`src/rtl/mips_host_bridge_pkg.sv`:
```
// Shared constants and types for the MIPS host bridge: word geometry and
// the input-side FSM state encoding.
package mips_host_bridge_pkg;

  localparam int BYTES_PER_WORD = 4;
  localparam int BIDX_W         = 2;
  localparam int WORD_W         = BYTES_PER_WORD * 8;

  typedef enum logic [1:0] {
    COLLECT = 2'd0,
    ISSUE   = 2'd1,
    WAIT    = 2'd2
  } in_state_t;

endpackage

```
`src/rtl/io_word_fifo.sv`:
```
// Word-wide synchronous FIFO with show-ahead read data; a push is accepted
// while full as long as a pop happens in the same cycle.
module io_word_fifo
  import mips_host_bridge_pkg::*;
#(
  parameter int DEPTH = 4
) (
  input  logic              clk,
  input  logic              rst,
  input  logic              push,
  input  logic              pop,
  input  logic [WORD_W-1:0] wdata,
  output logic [WORD_W-1:0] rdata,
  output logic              full,
  output logic              empty
);

  localparam int PTR_W = (DEPTH > 1) ? $clog2(DEPTH) : 1;
  localparam int CNT_W = PTR_W + 1;

  logic [WORD_W-1:0] mem [DEPTH];
  logic [PTR_W-1:0]  wr_ptr;
  logic [PTR_W-1:0]  rd_ptr;
  logic [CNT_W-1:0]  count;
  logic              do_push;
  logic              do_pop;

  assign full    = (count == CNT_W'(DEPTH));
  assign empty   = (count == '0);
  assign do_pop  = pop & ~empty;
  assign do_push = push & (~full | do_pop);
  assign rdata   = mem[rd_ptr];

  always_ff @(posedge clk) begin
    if (do_push) mem[wr_ptr] <= wdata;
  end

  // Pointers wrap naturally because DEPTH is a power of two.
  always_ff @(posedge clk) begin
    if (rst) begin
      wr_ptr <= '0;
      rd_ptr <= '0;
      count  <= '0;
    end else begin
      if (do_push) wr_ptr <= wr_ptr + PTR_W'(1);
      if (do_pop)  rd_ptr <= rd_ptr + PTR_W'(1);
      case ({do_push, do_pop})
        2'b10:   count <= count + CNT_W'(1);
        2'b01:   count <= count - CNT_W'(1);
        default: count <= count;
      endcase
    end
  end

endmodule

```
`src/rtl/mips_host_bridge.sv`:
```
// Host-side bridge for the multi-cycle MIPS core: byte stream in, one-cycle
// Jen word strobes out; InstDone results buffered and streamed back as bytes.
module mips_host_bridge
  import mips_host_bridge_pkg::*;
#(
  parameter int FIFO_DEPTH = 4
) (
  input  logic        clk,
  input  logic        rst,
  input  logic        in_valid,
  output logic        in_ready,
  input  logic [7:0]  in_data,
  output logic        out_valid,
  input  logic        out_ready,
  output logic [7:0]  out_data,
  output logic        Jen,
  output logic [31:0] Jin,
  input  logic [31:0] Jout,
  input  logic        InstDone,
  output logic        overflow,
  output logic [31:0] inst_count
);

  localparam logic [BIDX_W-1:0] LAST_BYTE = BIDX_W'(BYTES_PER_WORD - 1);

  in_state_t         state;
  in_state_t         next_state;
  logic [BIDX_W-1:0] bidx;
  logic [BIDX_W-1:0] obidx;
  logic [WORD_W-1:0] asm_word;
  logic [WORD_W-1:0] jin_q;
  logic [WORD_W-1:0] head;
  logic              accept;
  logic              last_in;
  logic              push;
  logic              pop;
  logic              full;
  logic              empty;

  assign accept  = in_valid & in_ready;
  assign last_in = accept & (bidx == LAST_BYTE);

  always_ff @(posedge clk) begin
    if (rst) state <= COLLECT;
    else     state <= next_state;
  end

  // InstDone only completes a word once the FSM has moved past ISSUE.
  always_comb begin
    next_state = state;
    in_ready   = 1'b0;
    Jen        = 1'b0;
    case (state)
      COLLECT: begin
        in_ready = 1'b1;
        if (last_in) next_state = ISSUE;
      end
      ISSUE: begin
        Jen        = 1'b1;
        next_state = WAIT;
      end
      WAIT: begin
        if (InstDone) next_state = COLLECT;
      end
      default: next_state = COLLECT;
    endcase
  end

  // Jin is loaded with the completed word as its last byte arrives so it is
  // valid throughout ISSUE and holds afterwards.
  always_ff @(posedge clk) begin
    if (rst) begin
      asm_word <= '0;
      bidx     <= '0;
      jin_q    <= '0;
    end else if (accept) begin
      asm_word[{bidx, 3'b000} +: 8] <= in_data;
      bidx <= last_in ? '0 : bidx + BIDX_W'(1);
      if (last_in) jin_q <= {in_data, asm_word[WORD_W-9:0]};
    end
  end

  assign Jin = jin_q;

  assign pop  = out_valid & out_ready & (obidx == LAST_BYTE);
  assign push = InstDone & (~full | pop);

  io_word_fifo #(
    .DEPTH (FIFO_DEPTH)
  ) u_fifo (
    .clk   (clk),
    .rst   (rst),
    .push  (push),
    .pop   (pop),
    .wdata (Jout),
    .rdata (head),
    .full  (full),
    .empty (empty)
  );

  always_ff @(posedge clk) begin
    if (rst) begin
      inst_count <= '0;
      overflow   <= 1'b0;
      obidx      <= '0;
    end else begin
      if (InstDone)                inst_count <= inst_count + 32'd1;
      if (InstDone & full & ~pop)  overflow   <= 1'b1;
      if (out_valid & out_ready)   obidx      <= pop ? '0 : obidx + BIDX_W'(1);
    end
  end

  assign out_valid = ~empty;
  assign out_data  = empty ? 8'h00 : head[{obidx, 3'b000} +: 8];

endmodule

```
`config.mk`:
```
export PLATFORM = ihp-sg13g2
export DESIGN_NAME = mips_host_bridge
export DESIGN_NICKNAME = d
export VERILOG_FILES = /design/src/rtl/mips_host_bridge_pkg.sv /design/src/rtl/io_word_fifo.sv /design/src/rtl/mips_host_bridge.sv
export SDC_FILE = /design/constraint.sdc
export NUM_CORES = 1
export LEC_CHECK = 0
export BUFFER_PORTS_ARGS = -buffer_cell sg13g2_buf_2
export CAP_MARGIN = 20
export CORE_MARGIN = 17
export CORE_UTILIZATION = 59
export CTS_CLUSTER_DIAMETER = 60
export DETAILED_ROUTE_END_ITERATION = 6
export MAX_ROUTING_LAYER = Metal4
export PLACE_DENSITY_LB_ADDON = 0.08
export SKIP_LAST_GASP = 1
export SYNTH_ARGS = -nofsm -noshare
export SYNTH_HDL_FRONTEND = slang
export SYNTH_SLANG_ARGS = --single-unit
```
`constraint.sdc`:
```
create_clock -name clk -period 2.45 [get_ports clk]
set_input_delay 0.245 -clock clk [delete_from_list [all_inputs] [get_ports clk]]
set_output_delay 0.245 -clock clk [all_outputs]
set_load 0.02 [all_outputs]
```
# After elaboration in Yosys (flattened, before gate mapping)
# Memories as Yosys holds them, arrays and structs flattened. A register that Yosys moved wholly into a read port is not among the register bits.
# Cells that the tools add are included.
# classes
n_mux	14
n_bitwise	14
order_cmp	0
n_shift	3
multipliers	0
n_eq_ne	9
n_reduce_logical	5
n_addsub	8
div_mod_pow	0
# op_table
operator	count
$add 32x1->32 const B	1
$bwmux 32	1
$shift 8x7->32 const A	1
$shiftx 32x6->8	1
$shiftx 8x7->32	1
$mux 2	6
$and 1x1->1	9
$add 2x1->2 const B	4
$eq 2x2->1 const B	4
$mux 8	1
$neg 5->7	1
$pmux 2 s3	1
$pmux 3 s2	1
$eq 2x1->1 const B	2
$mux 1	4
$ne 2x2->1 const B	2
$reduce_and 2->1	2
$add 3x1->3 const B	1
$eq 3x3->1 const B	1
$logic_not 3->1	1
$not 1->1	3
$sub 3x1->3 const B	1
$logic_not 2->1	1
$or 1x1->1	2
$reduce_bool 2->1	1
# word_totals
memories	1
mem_bits_ro	0
ff_bits	110
ram_bits	128
latch_bits	0
output_inout_bits	76
word_cells	64
in_bits	45
# mem_list
name	words	word_bits	rd	rd_ports_with_merged_regs	wr	line	rtl
u_fifo.mem	4	32	1	1	1	io_word_fifo.sv:21	logic [WORD_W-1:0] mem [DEPTH];

# Longest topological paths before layout
# Gate-level depths: netlist (run 1).
# depth
word_depth	9
ltp_mapped	9
ltp_nobuf	5

# Cells and area by module
# A second synthesis (run 1) with hierarchy kept.
# unflattened
hier_cells	864
area_unflattened_um2	19960.2
# by_module_without_submodules
module	cells_each	area_each_um2	instances	seq_area_each_um2
io_word_fifo	369	11156.7	1	6711.5
mips_host_bridge	495	8803.5	1	4653.9

# Worst setup path before layout (run 1)
# OpenSTA, ideal clock, no wires.
# synth_path
kind	register to output
startpoint	reg (tool-made name)
endpoint	out out_data[0]
setup_slack_ns	1.102
n_path_buf	2
required_time_ns	2.205
path_stages_with_launch	6
arrival_ns	1.103
path_cell_list	dfrbpq_1 > buf_1 > buf_2 > mux4_1 > mux4_1 > and2_1
# synth_lines
element	line	rtl
end: declaration	mips_host_bridge.sv:15	output logic [7:0] out_data,

==> metrics.md, run 1 <==
| Metric | Value |
|---|---|
| N_taps | `0` |
| Rows | `47` |
| Combinational power share | `7.8%` |
| CTS Hold Bufs | `0` |
| Pin count of the biggest net entering global routing | `9` |
| Global-route wire length before repair | `50.5 mm` |
| Clock root cell | `buf_8` |
| CTS Buffer Depth | `3` |
| DRC | `0` |
| Sw power | `1.68 mW` |
| Power Dens Cells | `444 mW/mm2` |
| Layout cell share with drive strength beyond 1 | `14.7%` |
| NumNets Final | `1269` |
| Clk pin slew, worst setup/hold paths | `0.02 ns` |
| DRT Wirelength | `32.4 mm` |
| Period utilization | `80.5%` |
| CTS tree | `built` |
| Vias per Instance | `5.47` |
| Status | `finished, final reports clean` |
| Initial antenna violation count | `0` |
| Post-CTS sizing | `0` |
| Hpwl dp | `24.1 mm` |
| Core Util, Final | `73.9%` |
| CP endpoint kind | `primary output` |
| Worst skew pair latency | `0.29 ns` |
| Minimum clock period | `1.97 ns` |
| Routability cong. | `0.611` |
| Gate Count Post-Synth | `830` |
| Synthesized flop and latch total | `232` |
| Seq pwr share | `60.1%` |
| Max H-tree Level | `3` |
| Critical path arrival | `1.73 ns` |
| GRT Overall Usage | `13.1%` |
| Total number of vias | `6741` |
| 1st-pass router iterations | `4` |
| Congestion Overflow GR | `0` |
| Inserted Diodes | `0` |
| Worst-path fanout max | `8` |
| Worst rel slew slack | `73.0%` |
| Sw Share | `16.0%` |
| Syn_area_per_cell | `23.0 um2` |
| Total CTS buffers | `40` |
| Commonest non-fill, non-tap cells in the layout | `232 x dfrbpq_1, 232 x tiehi, 131 x mux2_1` |
| Tot Pwr | `10.5 mW` |
| Worst VDD drop | `0.00525 V` |
| Synth cell types | `33` |
| Setup TNS | `0 ns` |
| Post-synthesis cell area | `0.0191 mm2` |
| Worst hold path type | `primary input to flip-flop` |
| Clk sink count | `232` |
| RSZ-0062 raised after global routing | `no` |
| Clk pwr share | `32.1%` |
| Final Hold Viols | `0` |
| Core area | `0.0319 mm2` |
| Die area | `0.0458 mm2` |
| Port bufs | `120` |
| Critical path class | `flip-flop to primary output` |
| Max-cap violation count | `0` |
| Die H | `214 um` |
| Int Power | `8.79 mW` |
| Vias in the first global route | `7334` |
| Finish-stage setup viols | `0` |
| Sequential area share after synthesis | `59.4%` |
| Clock skew | `0.00676 ns` |
| Drt first-iter violations | `312` |
| Max Transition Viols Final | `0` |
| Final ANT Viol Nets | `0` |
| Max-fanout violation count | `0` |
| Setup bufs post-CTS | `0` |
| Top-Level Pins | `121` |
| Die width | `214 um` |
| Worst-Margin Slew | `0.678 ns` |
| Fmax | `507 MHz` |
| Startpoint Class | `flip-flop` |
| WP data required | `2.20 ns` |
| Area added between synthesis and finish | `23.1%` |
| Starting Density | `60.0%` |
| WL per Instance | `26.3 um` |
| Ys Warns | `1` |
| Static Leak | `678 nW` |
==> metrics by stage <==
step	cells	setup WS, ns	hold WS, ns	cell area [um2]
global route	1232	0.360	0.138	23600
floorplan	1061	1.10	0.273	20800
detailed placement	1182	0.606	0.284	21800
global placement	1182	0.633	0.278	21800
CTS	1232	0.427	0.149	23600
finish	1232	0.479	0.172	23600
==> final cells by class <==
cell class                 instances  area [um2]
multi-input combinational        529        7120
clock buffer                      42        1710
fill                            1339        8340
inverter                           9        49.0
timing repair buffer             180        1580
sequential                       232       11400
tie                              232        1680
clock inverter                     8        49.0
==> Yosys cell counts, drive strengths merged <==
library cell	instances	area, um2
a21oi	66	599
a22oi	1	10.8
and2	12	109
and3	2	25.4
and4	3	43.5
buf	59	590
dfrbpq	232	11400
inv	9	49.0
mux2	131	2380
mux4	40	1520
nand2	129	940
nand2b	2	18.1
nand3	15	136
nand3b	1	12.7
nand4	15	163
nor2	53	385
nor2b	3	27.2
nor3	7	78.0
nor4	3	54.4
o21ai	5	45.4
or2	3	27.2
or3	4	50.8
or4	1	14.5
tiehi	1	7.26
xnor2	9	131
xor2	24	348
==> routing by layer <==
layer   vias up  routed length (um)  global-route usage, %
Metal1     3693                   -                      -
Metal2     2993               18100                   23.9
Metal3       55               13900                   14.8
Metal4        0                 473                      0
Metal5        -                   0                      -
==> path summary, 6_finish.rpt <==
| kind | from | to | slack (ns) | cells past startpoint |
|---|---|---|---|---|
| worst min-delay path | in_data[3] | asm_word[11] | 0.17 | 3 |
| worst max register to register | obidx[0] | u_fifo.mem[3][9] | 0.70 | 5 |
| worst min register to register | asm_word[10] | Jin[10] | 0.29 | 2 |
| worst max-delay path | flip-flop | out_data[7] | 0.48 | 6 |
==> critical path: stages, from the launching register on <==
cell and delay [ns]:
dfrbpq_1 0.40, buf_8 0.19, buf_1 0.17, mux4_1 0.28
mux4_1 0.18, and2_1 0.11, buf_2 0.11
==> state kept, by name (all words and copies together), names as in the netlist, 3 cells and up, named ones only <==
register / flops
u_fifo.mem: 128
inst_count: 32
Jin: 32
u_fifo.count: 3
asm_word: 24
==> power by group through the flow <==
stage               logic (mW)  clock network, mW  registers, mW
floorplan                0.656                  0           6.23
finish                   0.821               3.36           6.29
global placement         0.794                  0           6.32
CTS                      0.823               3.39           6.30
detailed placement       0.813                  0           6.33
global route             0.897               3.53           6.35
==> cell families (layout without fill, tap and decap cells) <==
| kind of cell | after synthesis | count (layout) | share of synthesized area [%] |
|---|---|---|---|
| AOI/OAI and AO/OA | 72 | 72 | 3.42 |
| xor gates and xnor gates | 33 | 33 | 2.50 |
| buffers and inverters | 68 | 239 | 3.34 |
| DFF | 232 | 232 | 59.4 |
| muxes | 171 | 171 | 20.4 |
| other | 1 | 232 | 0.0379 |
| and+or+nand+nor | 253 | 253 | 10.9 |
Note: power is estimated with default switching activity, not from simulation.
==> inputs of run 2 (changes only) <==
Settings changed: CORE_UTILIZATION 59 to 58.
Clock period 2.45 ns to 2 ns, I/O delays scaled along.
==> run 2 against run 1 <==
  * Wire length down 1.9%
  * Power grew 23%
  * Combinational power is 22% higher
  * Worst setup slack worse by 0.32 ns
  * Die area grew 1.4%
  * Final cell count stayed put
  * Clock skew barely moved
  * First-iteration DRC count is 11% lower
  * Non-clock buffer count up 3
  * Clock power up 24%
  * Cell area barely moved
  * Worst hold slack worse by 0.084 ns
  * Critical path type unchanged
==> metrics.md, run 2 (synthesis gave the netlist of run 1 again) <==
| Metric | Value |
|---|---|
| Core area | `0.0321 mm2` |
| Fmax | `543 MHz` |
| DRT Wirelength | `31.8 mm` |
| Largest Register | `u_fifo.mem` |
| Critical path class | `flip-flop to primary output` |
| Max-cap violation count | `0` |
| Max Transition Viols Final | `0` |
| Global-route wire length before repair | `49.9 mm` |
| Pre-CTS setup slack | `0.186 ns` |
| Layout cell share with drive strength beyond 1 | `14.6%` |
| Vias in the first global route | `7477` |
| Rows | `47` |
| Worst-Margin Slew | `0.701 ns` |
| Initial antenna violation count | `0` |
| Inserted Diodes | `0` |
| WP data required | `1.80 ns` |
| Max-fanout violation count | `0` |
| Worst hold path type | `primary input to flip-flop` |
| Setup bufs post-CTS | `0` |
| Footprint of the multi-input gates | `0.00712 mm2` |
| CTS tree | `built` |
| Final Hold Viols | `0` |
| Hpwl dp | `24.3 mm` |
| Post-CTS sizing | `0` |
| CTS Hold Bufs | `0` |
| NumNets Final | `1272` |
| Port bufs | `120` |
| Setup TNS | `0 ns` |
| RSZ-0062 raised after global routing | `no` |
| Pin count of the biggest net entering global routing | `9` |
| Final setup margin | `0.159 ns` |
| Status | `finished, final reports clean` |
| CP endpoint kind | `primary output` |
| Startpoint Class | `flip-flop` |
| Minimum clock period | `1.84 ns` |
| Final ANT Viol Nets | `0` |
| Die width | `216 um` |
| Drt first-iter violations | `278` |
| 1st-pass router iterations | `4` |
| Max H-tree Level | `3` |
| Finish-stage setup viols | `0` |
| Worst skew pair latency | `0.29 ns` |
| DRC | `0` |
| Clock skew | `0.00700 ns` |
| R2R Setup Slk | `0.22 ns` |
| Worst-path fanout max | `8` |
| Top-Level Pins | `121` |
| Static Leak | `697 nW` |
| Area added between synthesis and finish | `23.2%` |
| Total CTS buffers | `40` |
| Clk sink count | `232` |
| Critical path arrival | `1.64 ns` |
| Congestion Overflow GR | `0` |
| Worst rel slew slack | `72.0%` |
| Clk pin slew, worst setup/hold paths | `0.02 ns` |
| Period utilization | `92.0%` |
| Worst VDD drop | `0.0103 V` |
| GRT Overall Usage | `12.6%` |
| Clock root cell | `buf_8` |
| Commonest non-fill, non-tap cells in the layout | `232 x dfrbpq_1, 232 x tiehi, 131 x mux2_1` |
| Register area | `0.0114 mm2` |
| Routability cong. | `0.611` |
| Max reg flops | `128` |
| Die H | `216 um` |
| CTS Buffer Depth | `3` |
| Vias per Instance | `5.49` |
| Total number of vias | `6764` |
| Fill cells | `1349` |
| Starting Density | `59.5%` |
| Power Dens Cells | `546 mW/mm2` |
| N_taps | `0` |
| Core Util, Final | `73.3%` |
| Die area | `0.0465 mm2` |
| WL per Instance | `25.8 um` |
==> run 2: cell types whose count changed in the layout (fill, tap and decap cells not counted) <==
cell,previous run,this run
inv_1,14,10
buf_2,126,128
buf_4,4,1
inv_2,3,2
buf_1,49,54
buf_8,10,11
==> run 2: final timing paths <==
path	from	endpoint	depth (start not counted)
worst min-delay path	rst	Jin[30]	2
worst min register to register	asm_word[10]	Jin[10]	2
worst max-delay path	flip-flop	out_data[7]	5
worst max register to register	obidx[0]	u_fifo.mem[3][7]	5
==> run 2: power breakdown <==
| part | internal (mW) | total, mW | switching, mW |
|---|---|---|---|
| clock network | 2.80 | 4.16 | 1.36 |
| registers | 7.40 | 7.70 | 0.301 |
| logic | 0.624 | 1.00 | 0.378 |
==> run 2: metal layers <==
metal / vias up / GRT usage, % / wire length, um
Metal5: - / - / 0
Metal4: 0 / 0.0476 / 286
Metal3: 59 / 14.2 / 13800
Metal2: 3007 / 23.1 / 17700
Metal1: 3698 / - / -
==> run 2: area by class of cell <==
class,count,area share (%)
Clock buffer,44,7.45
Timing Repair Buffer,183,6.65
Sequential cell,232,48.2
Clock inverter,3,0.0847
Multi-Input combinational cell,529,30.2
Tie cell,232,7.15
Inverter,9,0.208
==> run 2: metrics by stage <==
stage | power, mW | hold slack (ns) | instance area [um2] | instances
4_1_cts | 12.9 | 0.0675 | 23600 | 1232
3_5_place_dp | 8.75 | 0.286 | 21800 | 1185
3_3_place_gp | 8.72 | 0.281 | 21800 | 1185
5_1_grt | 13.2 | 0.0693 | 23600 | 1232
6_report | 12.9 | 0.0872 | 23600 | 1232
2_1_floorplan | 8.43 | 0.273 | 20800 | 1061
==> run 2: worst max-delay path, stage by stage, from the launching register on <==
cell and delay (ns):
dfrbpq_1 0.31, buf_2 0.28, mux4_1 0.35, mux4_1 0.21
and2_1 0.08, buf_2 0.11
==> inputs of run 3 (changes only) <==
Settings changed: SKIP_LAST_GASP 1 to not set.
Clock period 2 ns to 2.1 ns, I/O delays scaled along.
==> run 3 against run 2 <==
  * Worst setup slack improved by 0.086 ns
  * Global-route usage up 0.19 points
  * Clock skew up 0.0032 ns
  * Largest cell class unchanged
==> metrics.md, run 3 (synthesis gave the netlist of run 1 again) <==
| Metric | Value |
|---|---|
| Initial antenna violation count | `0` |
| Die area | `0.0465 mm2` |
| Max-fanout violation count | `0` |
| Critical-path top delay cell | `dfrbpq_1` |
| Starting Density | `59.5%` |
| CP most frequent cell | `mux4_1` |
| Top-Level Pins | `121` |
| Hold slack | `0.102 ns` |
| Routability cong. | `0.610` |
| Non-Filler Instances | `1230` |
| GR Metal2 Demand/Resource | `23.7%` |
| Worst VDD drop | `0.00695 V` |
| Drt first-iter violations | `261` |
| CTS tree | `built` |
| Die width | `216 um` |
| 1st-pass router iterations | `4` |
| Max reg flops | `128` |
| DRT Wirelength | `32.4 mm` |
| Crit-path cells | `buf_1 -> mux4_1 -> mux4_1 -> and2_1 -> buf_2` |
| Global Route Metal3 Usage | `14.1%` |
| Vias per Instance | `5.49` |
| Vias in the first global route | `7280` |
| Worst-path fanout max | `8` |
| Post-CTS sizing | `0` |
| Static Leak | `701 nW` |
| Period utilization | `88.3%` |
| Startpoint Class | `flip-flop` |
| Worst skew pair latency | `0.29 ns` |
| Layout cell share with drive strength beyond 1 | `14.4%` |
| NumNets Final | `1271` |
| Pre-CTS setup slack | `0.482 ns` |
| Area of all placed cells without fillers | `0.0235 mm2` |
| Port bufs | `120` |
| Worst hold path type | `primary input to flip-flop` |
| Hpwl dp | `24.5 mm` |
| Worst-Margin Slew | `0.401 ns` |
| Finish-stage setup viols | `0` |
| CTS Hold Bufs | `0` |
| Fill cells | `1360` |
| CP peak stage delay | `0.33 ns` |
| Die H | `216 um` |
| Max H-tree Level | `3` |
| Clock root cell | `buf_8` |
| Core area | `0.0321 mm2` |
| CP delay by family, top | `multiplexers` |
| Total CTS buffers | `39` |
| Setup bufs post-CTS | `0` |
| DP Cell Count | `1185` |
| Worst rel slew slack | `84.0%` |
| N_taps | `0` |
| Setup TNS | `0 ns` |
| WP data required | `1.89 ns` |
| Global-route wire length before repair | `49.7 mm` |
| CP Buf/Inv Count | `2` |
| RSZ-0062 raised after global routing | `no` |
| Total number of vias | `6751` |
| Tot Pwr | `12.1 mW` |
| CP endpoint kind | `primary output` |
| GR Layer Usage Metal4 | `0.190%` |
| Clock skew | `0.0102 ns` |
| DP Area | `0.0218 mm2` |
| Final setup margin | `0.245 ns` |
| Congestion Overflow GR | `0` |
| GRT Overall Usage | `12.8%` |
| CTS Buffer Depth | `3` |
| Critical path class | `flip-flop to primary output` |
| Area added between synthesis and finish | `22.7%` |
| Power Dens Cells | `516 mW/mm2` |
| Max Transition Viols Final | `0` |
| GRT Max-Usage Layer | `Metal2` |
| Clk pin slew, worst setup/hold paths | `0.02 ns` |
| Clk sink count | `232` |
| Largest Register | `u_fifo.mem` |
| Pin count of the biggest net entering global routing | `9` |
| Final Hold Viols | `0` |
| Footprint of the multi-input gates | `0.00712 mm2` |
| Minimum clock period | `1.85 ns` |
| DRC | `0` |
| Fmax | `539 MHz` |
| WL per Instance | `26.4 um` |
| Critical path arrival | `1.64 ns` |
| Status | `finished, final reports clean` |
| Rows | `47` |
| Max-cap violation count | `0` |
| Final ANT Viol Nets | `0` |
| Register area | `0.0114 mm2` |
| Inserted Diodes | `0` |
| Core Util, Final | `73.0%` |
| Commonest non-fill, non-tap cells in the layout | `232 x dfrbpq_1, 232 x tiehi, 131 x mux2_1` |
run 3: cell count changes in the layout (fill, tap and decap cells not counted):
cell | previous run | this run
inv_4 | 0 | 1
buf_16 | 33 | 32
buf_8 | 11 | 9
inv_1 | 10 | 11
inv_2 | 2 | 1
run 3: layout make-up:
type	count	area share, %
clock inverter	4	0.124
clock buffer	41	7.09
sequential	232	48.4
tie	232	7.17
multi-input combinational	529	30.3
timing repair buffer	183	6.68
inverter	9	0.209
run 3: layer usage:
layer   up-vias  part of all wire, %  wire (um)
Metal2     3002                   57      18400
Metal5        -                    0          0
Metal4        0                  1.3        412
Metal3       63                   42      13600
Metal1     3686                    -          -
run 3: power breakdown:
| part | total, mW | internal (mW) | switching (mW) |
|---|---|---|---|
| Combinational | 0.950 | 0.595 | 0.354 |
| Sequential | 7.34 | 7.05 | 0.289 |
| Clock | 3.82 | 2.53 | 1.28 |
| Total | 12.1 | 10.2 | 1.93 |
run 3: worst register-to-register path: stages (launching register included):
cell      delay, ns
dfrbpq_1       0.27
nand3_1        0.19
nand3_1        0.17
nand3_1        0.14
or2_1          0.24
buf_1          0.14
buf_1          0.17
mux2_1         0.17
run 3: worst paths after layout:
kind / end / cells after the start / slack, ns / start
setup / recovery: out_data[7] / 5 / 0.25 / flip-flop
hold / removal: inst_count[24] / 2 / 0.10 / rst
setup reg to reg: u_fifo.mem[1][27] / 7 / 0.49 / obidx[1]
hold reg to reg: Jin[12] / 2 / 0.29 / asm_word[12]
